<file path="src/rtl/iir_mult_scheduler_if.sv">
// Handshake and shared-multiplier bus of the IIR section sequencer.
// The slave side is the sequencer; the master side is its environment.
interface iir_mult_scheduler_if;
  logic              in_valid;
  logic              in_ready;
  logic signed [3:0] in_data;
  logic signed [3:0] coef_b0;
  logic signed [3:0] coef_b1;
  logic signed [3:0] coef_b2;
  logic signed [3:0] coef_a1;
  logic signed [3:0] coef_a2;
  logic              flush;
  logic              mul_en;
  logic signed [3:0] mul_a;
  logic signed [3:0] mul_b;
  logic signed [7:0] mul_p;
  logic              out_valid;
  logic              out_ready;
  logic signed [3:0] out_data;
  logic              busy;

  modport slave (
    input  in_valid, in_data, coef_b0, coef_b1, coef_b2, coef_a1, coef_a2,
    input  flush, mul_p, out_ready,
    output in_ready, mul_en, mul_a, mul_b, out_valid, out_data, busy
  );

  modport master (
    output in_valid, in_data, coef_b0, coef_b1, coef_b2, coef_a1, coef_a2,
    output flush, mul_p, out_ready,
    input  in_ready, mul_en, mul_a, mul_b, out_valid, out_data, busy
  );
endinterface

</file>
<file path="src/rtl/iir_mult_scheduler.sv">
// Second-order IIR section that time-multiplexes its five taps onto one
// external 4x4 signed multiplier, then shifts and saturates y[n] to 4 bits.
module iir_mult_scheduler #(
  parameter int unsigned SHIFT = 3
) (
  input logic                 clk,
  input logic                 rst,
  iir_mult_scheduler_if.slave bus
);

  typedef enum logic [1:0] {IDLE = 2'd0, MUL = 2'd1, OUT = 2'd2} state_t;

  state_t            state_r, state_s;
  logic        [2:0] tap_r, tap_s;
  logic signed [10:0] acc_r, acc_s, acc_f_s, prod_s;
  logic signed [3:0] xs_r, xs_s, x1_r, x1_s, x2_r, x2_s, y1_r, y1_s, y2_r, y2_s;
  logic signed [3:0] b0_r, b0_s, b1_r, b1_s, b2_r, b2_s, a1_r, a1_s, a2_r, a2_s;
  logic signed [3:0] out_data_r, out_data_s, res_s, mul_a_s, mul_b_s;
  logic              out_valid_r, out_valid_s, mul_en_s, sub_s, in_ready_s;

  function automatic logic signed [3:0] sat4(input logic signed [10:0] v);
    if (v > 11'sd7) begin
      sat4 = 4'sb0111;
    end else if (v < -11'sd8) begin
      sat4 = 4'sb1000;
    end else begin
      sat4 = v[3:0];
    end
  endfunction

  assign prod_s        = {{3{bus.mul_p[7]}}, bus.mul_p};
  assign in_ready_s    = (state_r == IDLE) && !rst;
  assign bus.in_ready  = in_ready_s;
  assign bus.busy      = (state_r != IDLE);
  assign bus.mul_en    = mul_en_s;
  assign bus.mul_a     = mul_a_s;
  assign bus.mul_b     = mul_b_s;
  assign bus.out_valid = out_valid_r;
  assign bus.out_data  = out_data_r;

  // Next-state, operand selection and datapath updates for the whole sequencer.
  always_comb begin
    state_s     = state_r;
    tap_s       = tap_r;
    acc_s       = acc_r;
    acc_f_s     = acc_r;
    xs_s        = xs_r;
    x1_s        = x1_r;
    x2_s        = x2_r;
    y1_s        = y1_r;
    y2_s        = y2_r;
    b0_s        = b0_r;
    b1_s        = b1_r;
    b2_s        = b2_r;
    a1_s        = a1_r;
    a2_s        = a2_r;
    out_valid_s = out_valid_r;
    out_data_s  = out_data_r;
    res_s       = 4'sd0;
    mul_en_s    = 1'b0;
    mul_a_s     = 4'sd0;
    mul_b_s     = 4'sd0;
    sub_s       = 1'b0;
    case (state_r)
      IDLE: begin
        // Flush and accept may coincide; the new sample then sees zero history.
        if (bus.flush) begin
          x1_s = 4'sd0;
          x2_s = 4'sd0;
          y1_s = 4'sd0;
          y2_s = 4'sd0;
        end else begin
          x1_s = x1_r;
        end
        if (bus.in_valid && in_ready_s) begin
          xs_s    = bus.in_data;
          b0_s    = bus.coef_b0;
          b1_s    = bus.coef_b1;
          b2_s    = bus.coef_b2;
          a1_s    = bus.coef_a1;
          a2_s    = bus.coef_a2;
          acc_s   = 11'sd0;
          tap_s   = 3'd0;
          state_s = MUL;
        end else begin
          state_s = IDLE;
        end
      end
      MUL: begin
        mul_en_s = 1'b1;
        case (tap_r)
          3'd0:    begin mul_a_s = xs_r; mul_b_s = b0_r; sub_s = 1'b0; end
          3'd1:    begin mul_a_s = x1_r; mul_b_s = b1_r; sub_s = 1'b0; end
          3'd2:    begin mul_a_s = x2_r; mul_b_s = b2_r; sub_s = 1'b0; end
          3'd3:    begin mul_a_s = y1_r; mul_b_s = a1_r; sub_s = 1'b1; end
          3'd4:    begin mul_a_s = y2_r; mul_b_s = a2_r; sub_s = 1'b1; end
          default: begin mul_a_s = 4'sd0; mul_b_s = 4'sd0; sub_s = 1'b0; end
        endcase
        acc_f_s = sub_s ? (acc_r - prod_s) : (acc_r + prod_s);
        acc_s   = acc_f_s;
        if (tap_r == 3'd4) begin
          res_s       = sat4(acc_f_s >>> SHIFT);
          out_data_s  = res_s;
          out_valid_s = 1'b1;
          x2_s        = x1_r;
          x1_s        = xs_r;
          y2_s        = y1_r;
          y1_s        = res_s;
          tap_s       = 3'd0;
          state_s     = OUT;
        end else begin
          tap_s = tap_r + 3'd1;
        end
      end
      OUT: begin
        if (bus.out_ready) begin
          out_valid_s = 1'b0;
          state_s     = IDLE;
        end else begin
          state_s = OUT;
        end
      end
      default: begin
        state_s = IDLE;
      end
    endcase
  end

  // State and datapath registers; reset discards any sample in flight.
  always_ff @(posedge clk or posedge rst) begin
    if (rst) begin
      state_r     <= IDLE;
      tap_r       <= 3'd0;
      acc_r       <= 11'sd0;
      xs_r        <= 4'sd0;
      x1_r        <= 4'sd0;
      x2_r        <= 4'sd0;
      y1_r        <= 4'sd0;
      y2_r        <= 4'sd0;
      b0_r        <= 4'sd0;
      b1_r        <= 4'sd0;
      b2_r        <= 4'sd0;
      a1_r        <= 4'sd0;
      a2_r        <= 4'sd0;
      out_valid_r <= 1'b0;
      out_data_r  <= 4'sd0;
    end else begin
      state_r     <= state_s;
      tap_r       <= tap_s;
      acc_r       <= acc_s;
      xs_r        <= xs_s;
      x1_r        <= x1_s;
      x2_r        <= x2_s;
      y1_r        <= y1_s;
      y2_r        <= y2_s;
      b0_r        <= b0_s;
      b1_r        <= b1_s;
      b2_r        <= b2_s;
      a1_r        <= a1_s;
      a2_r        <= a2_s;
      out_valid_r <= out_valid_s;
      out_data_r  <= out_data_s;
    end
  end

endmodule

</file>
<file path="src/flat_wrapper.sv">
// flat-port wrapper written by rule: the top's interface ports become plain ports
module iir_mult_scheduler_flat 
#(
  parameter int unsigned SHIFT = 3
)
  (clk, rst, bus_in_valid, bus_in_data, bus_coef_b0, bus_coef_b1, bus_coef_b2, bus_coef_a1, bus_coef_a2, bus_flush, bus_mul_p, bus_out_ready, bus_in_ready, bus_mul_en, bus_mul_a, bus_mul_b, bus_out_valid, bus_out_data, bus_busy);
  iir_mult_scheduler_if bus_i ();
  input logic clk;
  input logic rst;
  input wire logic [$bits(bus_i.in_valid)-1:0] bus_in_valid;
  input wire logic [$bits(bus_i.in_data)-1:0] bus_in_data;
  input wire logic [$bits(bus_i.coef_b0)-1:0] bus_coef_b0;
  input wire logic [$bits(bus_i.coef_b1)-1:0] bus_coef_b1;
  input wire logic [$bits(bus_i.coef_b2)-1:0] bus_coef_b2;
  input wire logic [$bits(bus_i.coef_a1)-1:0] bus_coef_a1;
  input wire logic [$bits(bus_i.coef_a2)-1:0] bus_coef_a2;
  input wire logic [$bits(bus_i.flush)-1:0] bus_flush;
  input wire logic [$bits(bus_i.mul_p)-1:0] bus_mul_p;
  input wire logic [$bits(bus_i.out_ready)-1:0] bus_out_ready;
  output wire logic [$bits(bus_i.in_ready)-1:0] bus_in_ready;
  output wire logic [$bits(bus_i.mul_en)-1:0] bus_mul_en;
  output wire logic [$bits(bus_i.mul_a)-1:0] bus_mul_a;
  output wire logic [$bits(bus_i.mul_b)-1:0] bus_mul_b;
  output wire logic [$bits(bus_i.out_valid)-1:0] bus_out_valid;
  output wire logic [$bits(bus_i.out_data)-1:0] bus_out_data;
  output wire logic [$bits(bus_i.busy)-1:0] bus_busy;
  assign bus_i.in_valid = bus_in_valid;
  assign bus_i.in_data = bus_in_data;
  assign bus_i.coef_b0 = bus_coef_b0;
  assign bus_i.coef_b1 = bus_coef_b1;
  assign bus_i.coef_b2 = bus_coef_b2;
  assign bus_i.coef_a1 = bus_coef_a1;
  assign bus_i.coef_a2 = bus_coef_a2;
  assign bus_i.flush = bus_flush;
  assign bus_i.mul_p = bus_mul_p;
  assign bus_i.out_ready = bus_out_ready;
  assign bus_in_ready = bus_i.in_ready;
  assign bus_mul_en = bus_i.mul_en;
  assign bus_mul_a = bus_i.mul_a;
  assign bus_mul_b = bus_i.mul_b;
  assign bus_out_valid = bus_i.out_valid;
  assign bus_out_data = bus_i.out_data;
  assign bus_busy = bus_i.busy;
  iir_mult_scheduler #(.SHIFT(SHIFT)) u_core (.clk(clk), .rst(rst), .bus(bus_i));
endmodule
</file>
<file path="config.mk">
export PLATFORM = asap7
export DESIGN_NAME = iir_mult_scheduler_flat
export DESIGN_NICKNAME = d
export VERILOG_FILES = /design/src/rtl/iir_mult_scheduler_if.sv /design/src/rtl/iir_mult_scheduler.sv /design/src/flat_wrapper.sv
export SDC_FILE = /design/constraint.sdc
export NUM_CORES = 1
export LEC_CHECK = 0
export ABC_AREA = 1
export BUFFER_PORTS_ARGS = -buffer_cell BUFx2_ASAP7_75t_R
export CORE_MARGIN = 1
export CORE_UTILIZATION = 55
export CORNER = TC
export CTS_BUF_LIST = BUFx4_ASAP7_75t_R
export DETAILED_ROUTE_END_ITERATION = 10
export MAX_ROUTING_LAYER = M5
export PLACE_DENSITY_LB_ADDON = 0.1
export SYNTH_ARGS = -nofsm -noshare
export SYNTH_HDL_FRONTEND = slang
export SYNTH_SLANG_ARGS = --single-unit
</file>
<file path="constraint.sdc">
# times in ps, capacitances in fF
create_clock -name clk -period 790 [get_ports clk]
set_input_delay 39.5 -clock clk [delete_from_list [all_inputs] [get_ports clk]]
set_output_delay 39.5 -clock clk [all_outputs]
set_load 5 [all_outputs]
</file>
==> results of run 1 <==
## registers in the layout, indices dropped and copies added (netlist names), 4 cells and up
name,count
u_core.a1_r,4
u_core.a2_r,4
u_core.acc_r,11
u_core.b0_r,4
u_core.b1_r,4
u_core.b2_r,4
u_core.bus.out_data,4
u_core.x1_r,4
u_core.x2_r,4
u_core.xs_r,4
u_core.y1_r,4
u_core.y2_r,4
## Yosys cell counts, drive strengths merged, types with 3 or more instances
| cell | number |
|---|---|
| NAND2 | 30 |
| OAI21 | 28 |
| NOR2 | 40 |
| NOR3 | 4 |
| AND3 | 24 |
| XNOR2 | 4 |
| INV | 93 |
| AOI21 | 26 |
| AO22 | 13 |
| NAND3 | 9 |
| AO21 | 38 |
| BUF | 22 |
| DFFASRHQN | 61 |
| AO32 | 21 |
| AND2 | 11 |
| XOR2 | 16 |
| AO221 | 4 |
| OA21 | 9 |
| OAI22 | 3 |
## kinds of logic (layout without fill, tap and decap cells)
group / count (synthesis) / in the layout
adders and majority gates: 1 / 1
other: 1 / 61
buffers and inverters: 115 / 164
and+or+nand+nor: 121 / 121
AOI/OAI and AO/OA: 143 / 143
DFF: 61 / 61
xor gates and xnor gates: 20 / 20
## final cells by class
class / count / area [um^2] / area share [%]
timing repair buffer: 57 / 4.16 / 6.04
multi-input combinational: 285 / 31.3 / 45.4
tap: 76 / 2.22 / 3.22
inverter: 93 / 4.11 / 5.97
clock inverter: 5 / 0.379 / 0.551
tie: 61 / 2.67 / 3.88
sequential: 61 / 23.1 / 33.6
clock buffer: 9 / 0.919 / 1.33
## critical path, cell delays in order, from the launching register on
cell         delay [ps]
DFFASRHQNx1         106
AOI21x1              51
NOR2x2               45
OAI21x1              28
INVx1                19
FAx1                 36
INVx1                24
NAND3x1              28
NOR2x1               18
OAI21x1              15
AOI21x1              12
XOR2x2               38
NOR2x1               14
AOI21x1              24
AOI21x1              20
OAI21x1              14
## metal layers
metal	vias up	share of wire [%]
M4	47	7.8
M5	0	2.9
M1	1671	-
M3	207	50
M7	-	0
M6	0	0
M2	2376	39
## power breakdown
group	leakage, uW	internal (uW)	switching, uW
logic	0.0309	185	289
registers	0.0101	140	27.6
clock network	0.00148	23.0	34.5
## worst min-delay path by stage
stage                     from           endpoint  slack, ps  cells after the start
6_report        bus_coef_b0[1]     u_core.b0_r[1]          7                      3
5_1_grt         bus_coef_a1[3]     u_core.a1_r[3]          5                      3
4_1_cts          bus_out_ready  u_core.state_r[1]        0.9                      3
3_5_place_dp   u_core.acc_r[1]    u_core.acc_r[1]         56                      1
3_3_place_gp   u_core.acc_r[1]    u_core.acc_r[1]         57                      1
2_1_floorplan   bus_coef_b1[0]     u_core.b1_r[0]         47                      1
## through the flow
stage	area, um^2	cells
final	68.8	647
after global routing	68.8	647
after detailed placement	67.2	628
after CTS	68.8	646
after global placement	67.2	628
after floorplan	63.0	522
==> impl_results.md, run 1 <==
- All-Layer GR Usage: about an eighth
- Crit-path max FO: 15
- M3 GRT Util: between 10% and 20%
- CTS tree: done
- First-pass GRT wire length: about 1900 um
- Tmin final: 519 ps
- Largest net degree at the start of global routing: between 60 and 70
- # IOs: 53
- M2 wire length: ~460 um
- M3 wire length: around 580 um
- Final setup viols: 0
- CP Capture Type: register
- Final Util: 64.4%
- Worst skew pair latency: between 60 and 70 ps
- Clock skew: 5.42 ps
- Crit path from: u_core.tap_r[2]
- Register area share after synthesis: a little under two fifths
- Max Clk Rate: approximately 1900 MHz
- Post-DP HPWL: a little under 900 um
- Syn. warnings: 1
- Most used DFF post-synth: DFFASRHQNx1
- Most common cell after layout, fill and taps aside: INVx1
- Worst R2R Setup Slack: roughly 270 ps
- Busiest grt layer: M2
- Setup slack at placement: 273 ps
- Reg-to-reg critical path startpoint: u_core.tap_r[2]
- Via density: between 6 and 7
- Num Clock Sinks: about 60
- Vias in the first global route: ~4100
- M2 usage in global routing: between 20% and 30%
- Static leakage: between 0.04 and 0.05 uW
- DRC Markers: 0
- Root Buffer: BUFx4
- Crit path kind: reg -> reg
- Vias: 4301
- Syn Std Cell Area: 60.3 um^2
- Post-cts resize count: 0
- Fin Hold WS: ~7.1 ps
- CTS Buffer Depth: 2
- Yosys reg bits: between 60 and 70
- Compound-gate portion of the synthesized area: between 20% and 30%
- Die span in y: between 10 and 15 um
- # port buffers: between 50 and 60
- Length of routed M4 wiring: approximately 90 um
- CP endpoint: u_core.y1_r[2]
- Gr ovfl total: 0
- Number of core rows: 38
- Post-synthesis xor/xnor area fraction: 5.32%
- GR Util M4: approximately 2.7%
- Tightest Pin Transition: about 260 ps
- Final hold vios: 0
- GPL Wtd Cong: 0.596
- R2R depth: 15
- Worst Path Arrival: between 500 and 600 ps
- Pwr dens: 10200 nW/um^2
- Antenna diode instance count: 0
- Layout Area Growth over Synthesis: 14.1%
- Max cap viols: 0
- RSZ-0062 raised after global routing: no
- Post-synth ARST share: 100%
- Htree depth: 3
- Reg2Reg Capture Point: u_core.y1_r[2]
- Final worst setup slack: about 270 ps
- DRT Wirelength: around 1200 um
- Max-slew violations: 0
- Hold Path Class: in -> reg
- Worst slew margin: a little under a fifth
- Post-CTS Hold Buffers: 4
- Startpoint types: register
- Detailed Route Iter0 Violations: 67
- Pwr Total: 699 uW
- Starting Density: 56.4%
- Mapped Cells: roughly 460
- Post-CTS Setup Inserts: 0
- Accumulated negative setup slack: 0 ps
- Outcome: completed
- Cts bufs inserted: 9
- Most frequent cells in the layout: INVx1 (90), DFFASRHQNx1 (61), TIEHIx1 (61)
- Period utilization: roughly two thirds
- Number of distinct library cells after synthesis: 28
- Share of cells above drive strength 1: approximately a fifth
- Syn_area_per_cell: ~0.13 um^2
- Top cell type's share of synthesized area: between 30% and 40%
- Drt wl/cell: ~1.8 um
- Main area contributors after synthesis: DFFASRHQNx1 (38%), INVx1 (6.6%), AO21x1 (5.5%), OAI21x1 (5.4%), NOR2x1 (5.4%)
- Area leader, netlist: DFFASRHQNx1
- DRT Pass-1 Iters: 4
- Adder-Cell Fraction of Synth Area: less than 1%
- Core area: 107 um^2
- Post-synthesis simple-gate area fraction: 19.7%
- Layout filler cell count: 600
- Fin nets: just over 600
- WP data required: between 800 and 900 ps
- Antenna Violating Nets Remaining: 0
- Die area: between 150 and 200 um^2
- Die Width: between 10 and 15 um
- Largest family of logic cells by synthesized area: compound AO/OA/AOI/OAI gates
- Clk slew on worst S/H paths: ~23 ps
- VDD IR-drop max: between 4 and 5 mV
No activity file was read; power rests on OpenSTA's default activity.
==> run 2, diff against run 1 <==
Clock period 790 ps to 535 ps, I/O delays scaled along.
==> impl_results.md, run 2 (same netlist as run 1, synthesis figures left out) <==
- Outcome: completed
- Most used cell, CP: OAI21x1
- GPL Wtd Cong: 0.591
- Largest net degree at the start of global routing: 62
- Most common cell after layout, fill and taps aside: INVx1
- Hold Crit Depth: 4
- DRT Wirelength: between 1000 and 1500 um
- Clock skew: between 4 and 5 ps
- Final setup viols: 0
- Accumulated negative setup slack: 0 ps
- Worst-path cell chain: OAI21x1 -> INVx2 -> NOR2x2 -> NAND2x1 -> OAI21x1 -> INVx1 -> FAx1 -> INVx1 -> NAND3x1 -> NOR2x1 -> OAI21x1 -> AOI21x1 -> XOR2x2 -> NOR2x1 -> AOI21x1 -> AOI21x1 -> OAI21x1
- Worst slew margin: 16.7%
- VDD IR-drop max: roughly 5.8 mV
- Fin Hold WS: 3.37 ps
- Worst R2R Setup Slack: approximately 37 ps
- Startpoint types: register
- Period utilization: between 90 and 100%
- Worst path max stage delay: roughly 91 ps
- Post-DP HPWL: approximately 890 um
- Hold Path Class: in -> reg
- Most frequent cells in the layout: INVx1 (90), BUFx2 (80), DFFASRHQNx1 (61), TIEHIx1 (61), AO21x1 (38)
- Max-slew violations: 0
- Max Clk Rate: approximately 2000 MHz
- Crit-path max FO: 10
- Logic pwr share: 67.9%
- Share of cells above drive strength 1: 24.6%
- Layout Cells excl Fill: roughly 670
- Crit path buffers/inverters: 3
- Switching part of the total: between 40% and 50%
- Hold Path End: u_core.state_r[1]
- Switching power: about 520 uW
- Final worst setup slack: 37.3 ps
- Root Buffer: BUFx4
- Vias: around 4500
- Largest register FFs: 11
- Tmin final: approximately 500 ps
- RSZ-0062 raised after global routing: no
- Crit path kind: reg -> reg
- Pwr Total: 1040 uW
- Vias in the first global route: 4168
- Pwr dens: between 10000 and 15000 nW/um^2
- Clk slew on worst S/H paths: roughly 22 ps
- # IOs: 53
- First-pass GRT wire length: slightly below 2000 um
- M3 GRT Util: 19.4%
- Sequential Power Share: a little under a quarter
- Placed cells: 630
- Die area: roughly 160 um^2
- CP Capture Type: register
- Htree depth: 3
- Die span in y: 12.5 um
- Num Clock Sinks: 61
- Detailed Route Iter0 Violations: between 50 and 60
- Cts bufs inserted: 9
- Biggest register: u_core.acc_r
- Busiest grt layer: M2
- Hold path start: bus_out_ready
- Reg-to-reg critical path startpoint: u_core.tap_r[0]
- DRC Markers: 0
- Core area: about 110 um^2
- GR Util M4: between 2 and 3%
- Final hold vios: 0
- Reg2Reg Capture Point: u_core.y1_r[1]
- R2R depth: 17
- Clock share of power: 8.4%
- Fin nets: approximately 630
- Via density: about 6.7
- CTS tree: done
- Max cap viols: 0
- Worst skew pair latency: between 60 and 70 ps
- M2 usage in global routing: 23.9%
- Worst Path Arrival: ~540 ps
- Number of core rows: 38
- Antenna Violating Nets Remaining: 0
- Max stage delay cell, worst path: DFFASRHQNx1
- Drt wl/cell: 1.77 um
- Layout Area Growth over Synthesis: 17.3%
- Static leakage: 0.0444 uW
- P_int: between 500 and 600 uW
- WP data required: just under 600 ps
- Post-cts resize count: 0
- Starting Density: roughly 56%
- All-Layer GR Usage: between 10% and 20%
- Setup slack at placement: ~36 ps
- Antenna diode instance count: 0
- # port buffers: 52
- CP delay by family, top: compound AO/OA/AOI/OAI gates
- Die Width: 12.5 um
- Gr ovfl total: 0
- CTS Buffer Depth: 2
- Tightest Pin Transition: roughly 270 ps
- DRT Pass-1 Iters: 4
[run 2: per-layer routing]
layer  part of all wire, %  routed length, um
M7                       0                  0
M4                     9.4                112
M3                      49                584
M6                       0                  0
M2                      38                453
M5                     3.5                 42
[run 2: worst max path at each step]
stage	from	endpoint	slack [ps]	cells past startpoint
detailed placement	u_core.tap_r[0]	u_core.bus.out_data[0]	36	17
floorplan	u_core.tap_r[0]	u_core.y1_r[0]	83	18
CTS	u_core.tap_r[0]	u_core.y1_r[1]	38	17
global route	u_core.tap_r[0]	u_core.y1_r[0]	15	17
finish	u_core.tap_r[0]	u_core.y1_r[1]	37	17
global placement	u_core.tap_r[0]	u_core.bus.out_data[0]	49	17
[run 2: area by class of cell]
type / instances / area, um^2
Sequential cell: 61 / 23.1
Tap cell: 76 / 2.22
Clock inverter: 5 / 0.365
Inverter: 93 / 4.11
Fill cell: 583 / 36.2
Multi-Input combinational cell: 285 / 31.3
Timing Repair Buffer: 82 / 6.01
Clock buffer: 10 / 1.02
Tie cell: 61 / 2.67
[run 2: worst register-to-register path, delay by kind of cell, from the launching register on]
| kind | cells | stage delay, ps |
|---|---|---|
| flip-flops | 1 | 91 |
| buffers and inverters | 3 | 63 |
| adder cells (fa/ha/maj) | 1 | 37 |
| AND/OR/NAND/NOR | 5 | 113 |
| XOR/XNOR | 1 | 39 |
| AO/OA/AOI/OAI | 7 | 137 |
[run 2: what timing repair did]
item	in CTS	in global routing
setup buffers	0	0
hold buffers	27	1
hold endpoints to repair	25	1
[run 2: power by group through the flow]
stage	Clock [uW]	Combinational, uW	Sequential [uW]
floorplan	0	641	235
global placement	0	694	248
detailed placement	0	701	249
CTS	89.0	706	246
global route	93.0	739	249
finish	87.8	706	246
[run 2: metrics by stage]
step	instance area, um^2	utilization (%)
floorplan	63.0	-
global placement	67.3	63.0
detailed placement	67.3	63.0
CTS	70.7	66.1
global route	70.8	66.2
finish	70.8	66.2
==> run 3, diff against run 2 <==
Settings changed: CORE_UTILIZATION 55 to 40, SLEW_MARGIN set to 20.
==> impl_results.md, run 3 (same netlist as run 1, synthesis figures left out) <==
- Outcome: completed
- Switching part of the total: between 40 and 50%
- Most used cell, CP: OAI21x1
- Clock share of power: 8.2%
- Startpoint types: register
- M3 GRT Util: between 10% and 20%
- Crit path buffers/inverters: 3
- Final hold vios: 0
- Final setup viols: 0
- Detailed Route Iter0 Violations: 56
- Drt wl/cell: 1.80 um
- Worst Path Arrival: approximately 540 ps
- CP Capture Type: register
- P_int: 522 uW
- Htree depth: 3
- Hold Path Class: in -> reg
- VDD IR-drop max: 4.99 mV
- Accumulated negative setup slack: 0 ps
- Biggest register: u_core.acc_r
- Logic pwr share: slightly below 70%
- Die area: slightly above 200 um^2
- RSZ-0062 raised after global routing: no
- # port buffers: 52
- Number of core rows: 45
- Worst slew margin: 40.8%
- Final Util: between 40 and 50%
- Crit-path max FO: 10
- Tightest Pin Transition: approximately 190 ps
- M3 wire length: a little over 600 um
- Clock skew: around 3.3 ps
- Root Buffer: BUFx4
- Length of routed M4 wiring: ~75 um
- All-Layer GR Usage: roughly a tenth
- Pwr dens: 14600 nW/um^2
- # IOs: 53
- Die span in y: between 10 and 15 um
- Clk slew on worst S/H paths: 20 ps
- Cts bufs inserted: 9
- DRT Wirelength: between 1000 and 1500 um
- DRC Markers: 0
- Max cap viols: 0
- Sequential Power Share: about a quarter
- Post-DP HPWL: 930 um
- Placed inst area: around 68 um^2
- Largest register FFs: 11
- Vias: 4413
- Largest net degree at the start of global routing: slightly above 60
- Finished Cell Area: roughly 70 um^2
- Vias in the first global route: slightly above 4000
- Via density: approximately 6.4
- Layout Area Growth over Synthesis: 18.2%
- Gr ovfl total: 0
- Starting Density: approximately two fifths
- Crit path kind: reg -> reg
- Most frequent cells in the layout: INVx1 (90), BUFx2 (81), DFFASRHQNx1 (61), TIEHIx1 (61), AO21x1 (38)
- CTS Buffer Depth: 2
- Die Width: between 10 and 15 um
- CTS tree: done
- Most common cell after layout, fill and taps aside: INVx1
- Busiest grt layer: M2
- Worst skew pair latency: roughly 60 ps
- M2 usage in global routing: 17.9%
- M2 wire length: between 500 and 600 um
- GR Util M4: slightly below 2%
- Post-CTS Setup Inserts: 0
- Static leakage: approximately 0.045 uW
- Period utilization: approximately 93%
- Core area: 148 um^2
- Num Clock Sinks: slightly above 60
- GPL Wtd Cong: between 0.5 and 0.6
- DRT Pass-1 Iters: 4
- Tmin final: around 500 ps
- Pwr Total: ~1000 uW
- Max stage delay cell, worst path: DFFASRHQNx1
- Antenna diode instance count: 0
- Max-slew violations: 0
- Share of cells above drive strength 1: roughly 25%
- Worst path max stage delay: around 91 ps
- Worst-path cell chain: OAI21x1 -> INVx2 -> NOR2x2 -> NAND2x1 -> OAI21x1 -> INVx1 -> FAx1 -> INVx1 -> NAND3x1 -> NOR2x1 -> OAI21x1 -> AOI21x1 -> XOR2x2 -> NOR2x1 -> AOI21x1 -> AOI21x1 -> OAI21x1
- CP delay by family, top: compound AO/OA/AOI/OAI gates
- WP data required: about 580 ps
- Switching power: approximately 520 uW
- Fin nets: approximately 630
- Max Clk Rate: roughly 2000 MHz
- Antenna Violating Nets Remaining: 0
- First-pass GRT wire length: 2030 um
==> run 3: changes by cell type in the layout (fill, tap and decap cells not counted), sizes merged <==
cell,previous run,this run
BUF,92,95
INV,98,97
==> run 3: repair_timing <==
item | in CTS | in global routing
resized for setup | 0 | 0
hold buffers | 26 | 3
hold endpoints to repair | 25 | 3
==> run 3: layer usage <==
layer  up-vias  part of all wire [%]
M4          42                   6.1
M2        2449                    42
M3         196                    49
M1        1726                     -
M7           -                     0
M5           0                   2.5
M6           0                     0
==> run 3: cell type report <==
| class | instances | area, um^2 |
|---|---|---|
| repair buffers | 84 | 6.17 |
| well taps | 90 | 2.62 |
| multi-input cells | 285 | 31.3 |
| inverters | 93 | 4.11 |
| flip-flops and latches | 61 | 23.1 |
| tie cells | 61 | 2.67 |
| clock buffers | 11 | 1.12 |
| clock inverters | 4 | 0.233 |
| fillers | 829 | 77.0 |
==> run 3: final timing paths <==
path	start	endpoint	slack (ps)	depth (start not counted)
setup reg to reg	u_core.tap_r[0]	u_core.y1_r[2]	40	17
setup / recovery	u_core.tap_r[0]	u_core.y1_r[2]	40	17
max in group asynchronous	rst	u_core.y1_r[0]	467	3
min in group asynchronous	rst	u_core.b2_r[3]	18	3
hold reg to reg	u_core.acc_r[1]	u_core.acc_r[1]	56	1
hold / removal	bus_out_ready	u_core.state_r[1]	5	4
==> run 3: power groups by stage <==
stage / Clock (uW) / Sequential (uW) / Combinational, uW
global route: 90.8 / 249 / 747
floorplan: 0 / 235 / 641
finish: 85.4 / 245 / 709
CTS: 86.9 / 245 / 711
detailed placement: 0 / 249 / 706
global placement: 0 / 248 / 703
==> run 3: worst reg2reg max path, delay by kind of cell (launching register included) <==
| kind | cells | stage delay, ps |
|---|---|---|
| DFF | 1 | 91 |
| AOI/OAI and AO/OA | 7 | 137 |
| adders and majority gates | 1 | 36 |
| xor gates and xnor gates | 1 | 39 |
| buffers and inverters | 3 | 62 |
| and+or+nand+nor | 5 | 113 |
==> run 3: through the flow <==
| stage | std cells | setup WS [ps] | hold WS, ps |
|---|---|---|---|
| 2_1_floorplan | 522 | 82.8 | 34.7 |
| 3_3_place_gp | 645 | 43.4 | 51.4 |
| 3_5_place_dp | 645 | 34.9 | 51.6 |
| 4_1_cts | 686 | 38.3 | 0.145 |
| 5_1_grt | 689 | 14.2 | 2.40 |
| 6_report | 689 | 39.8 | 5.42 |
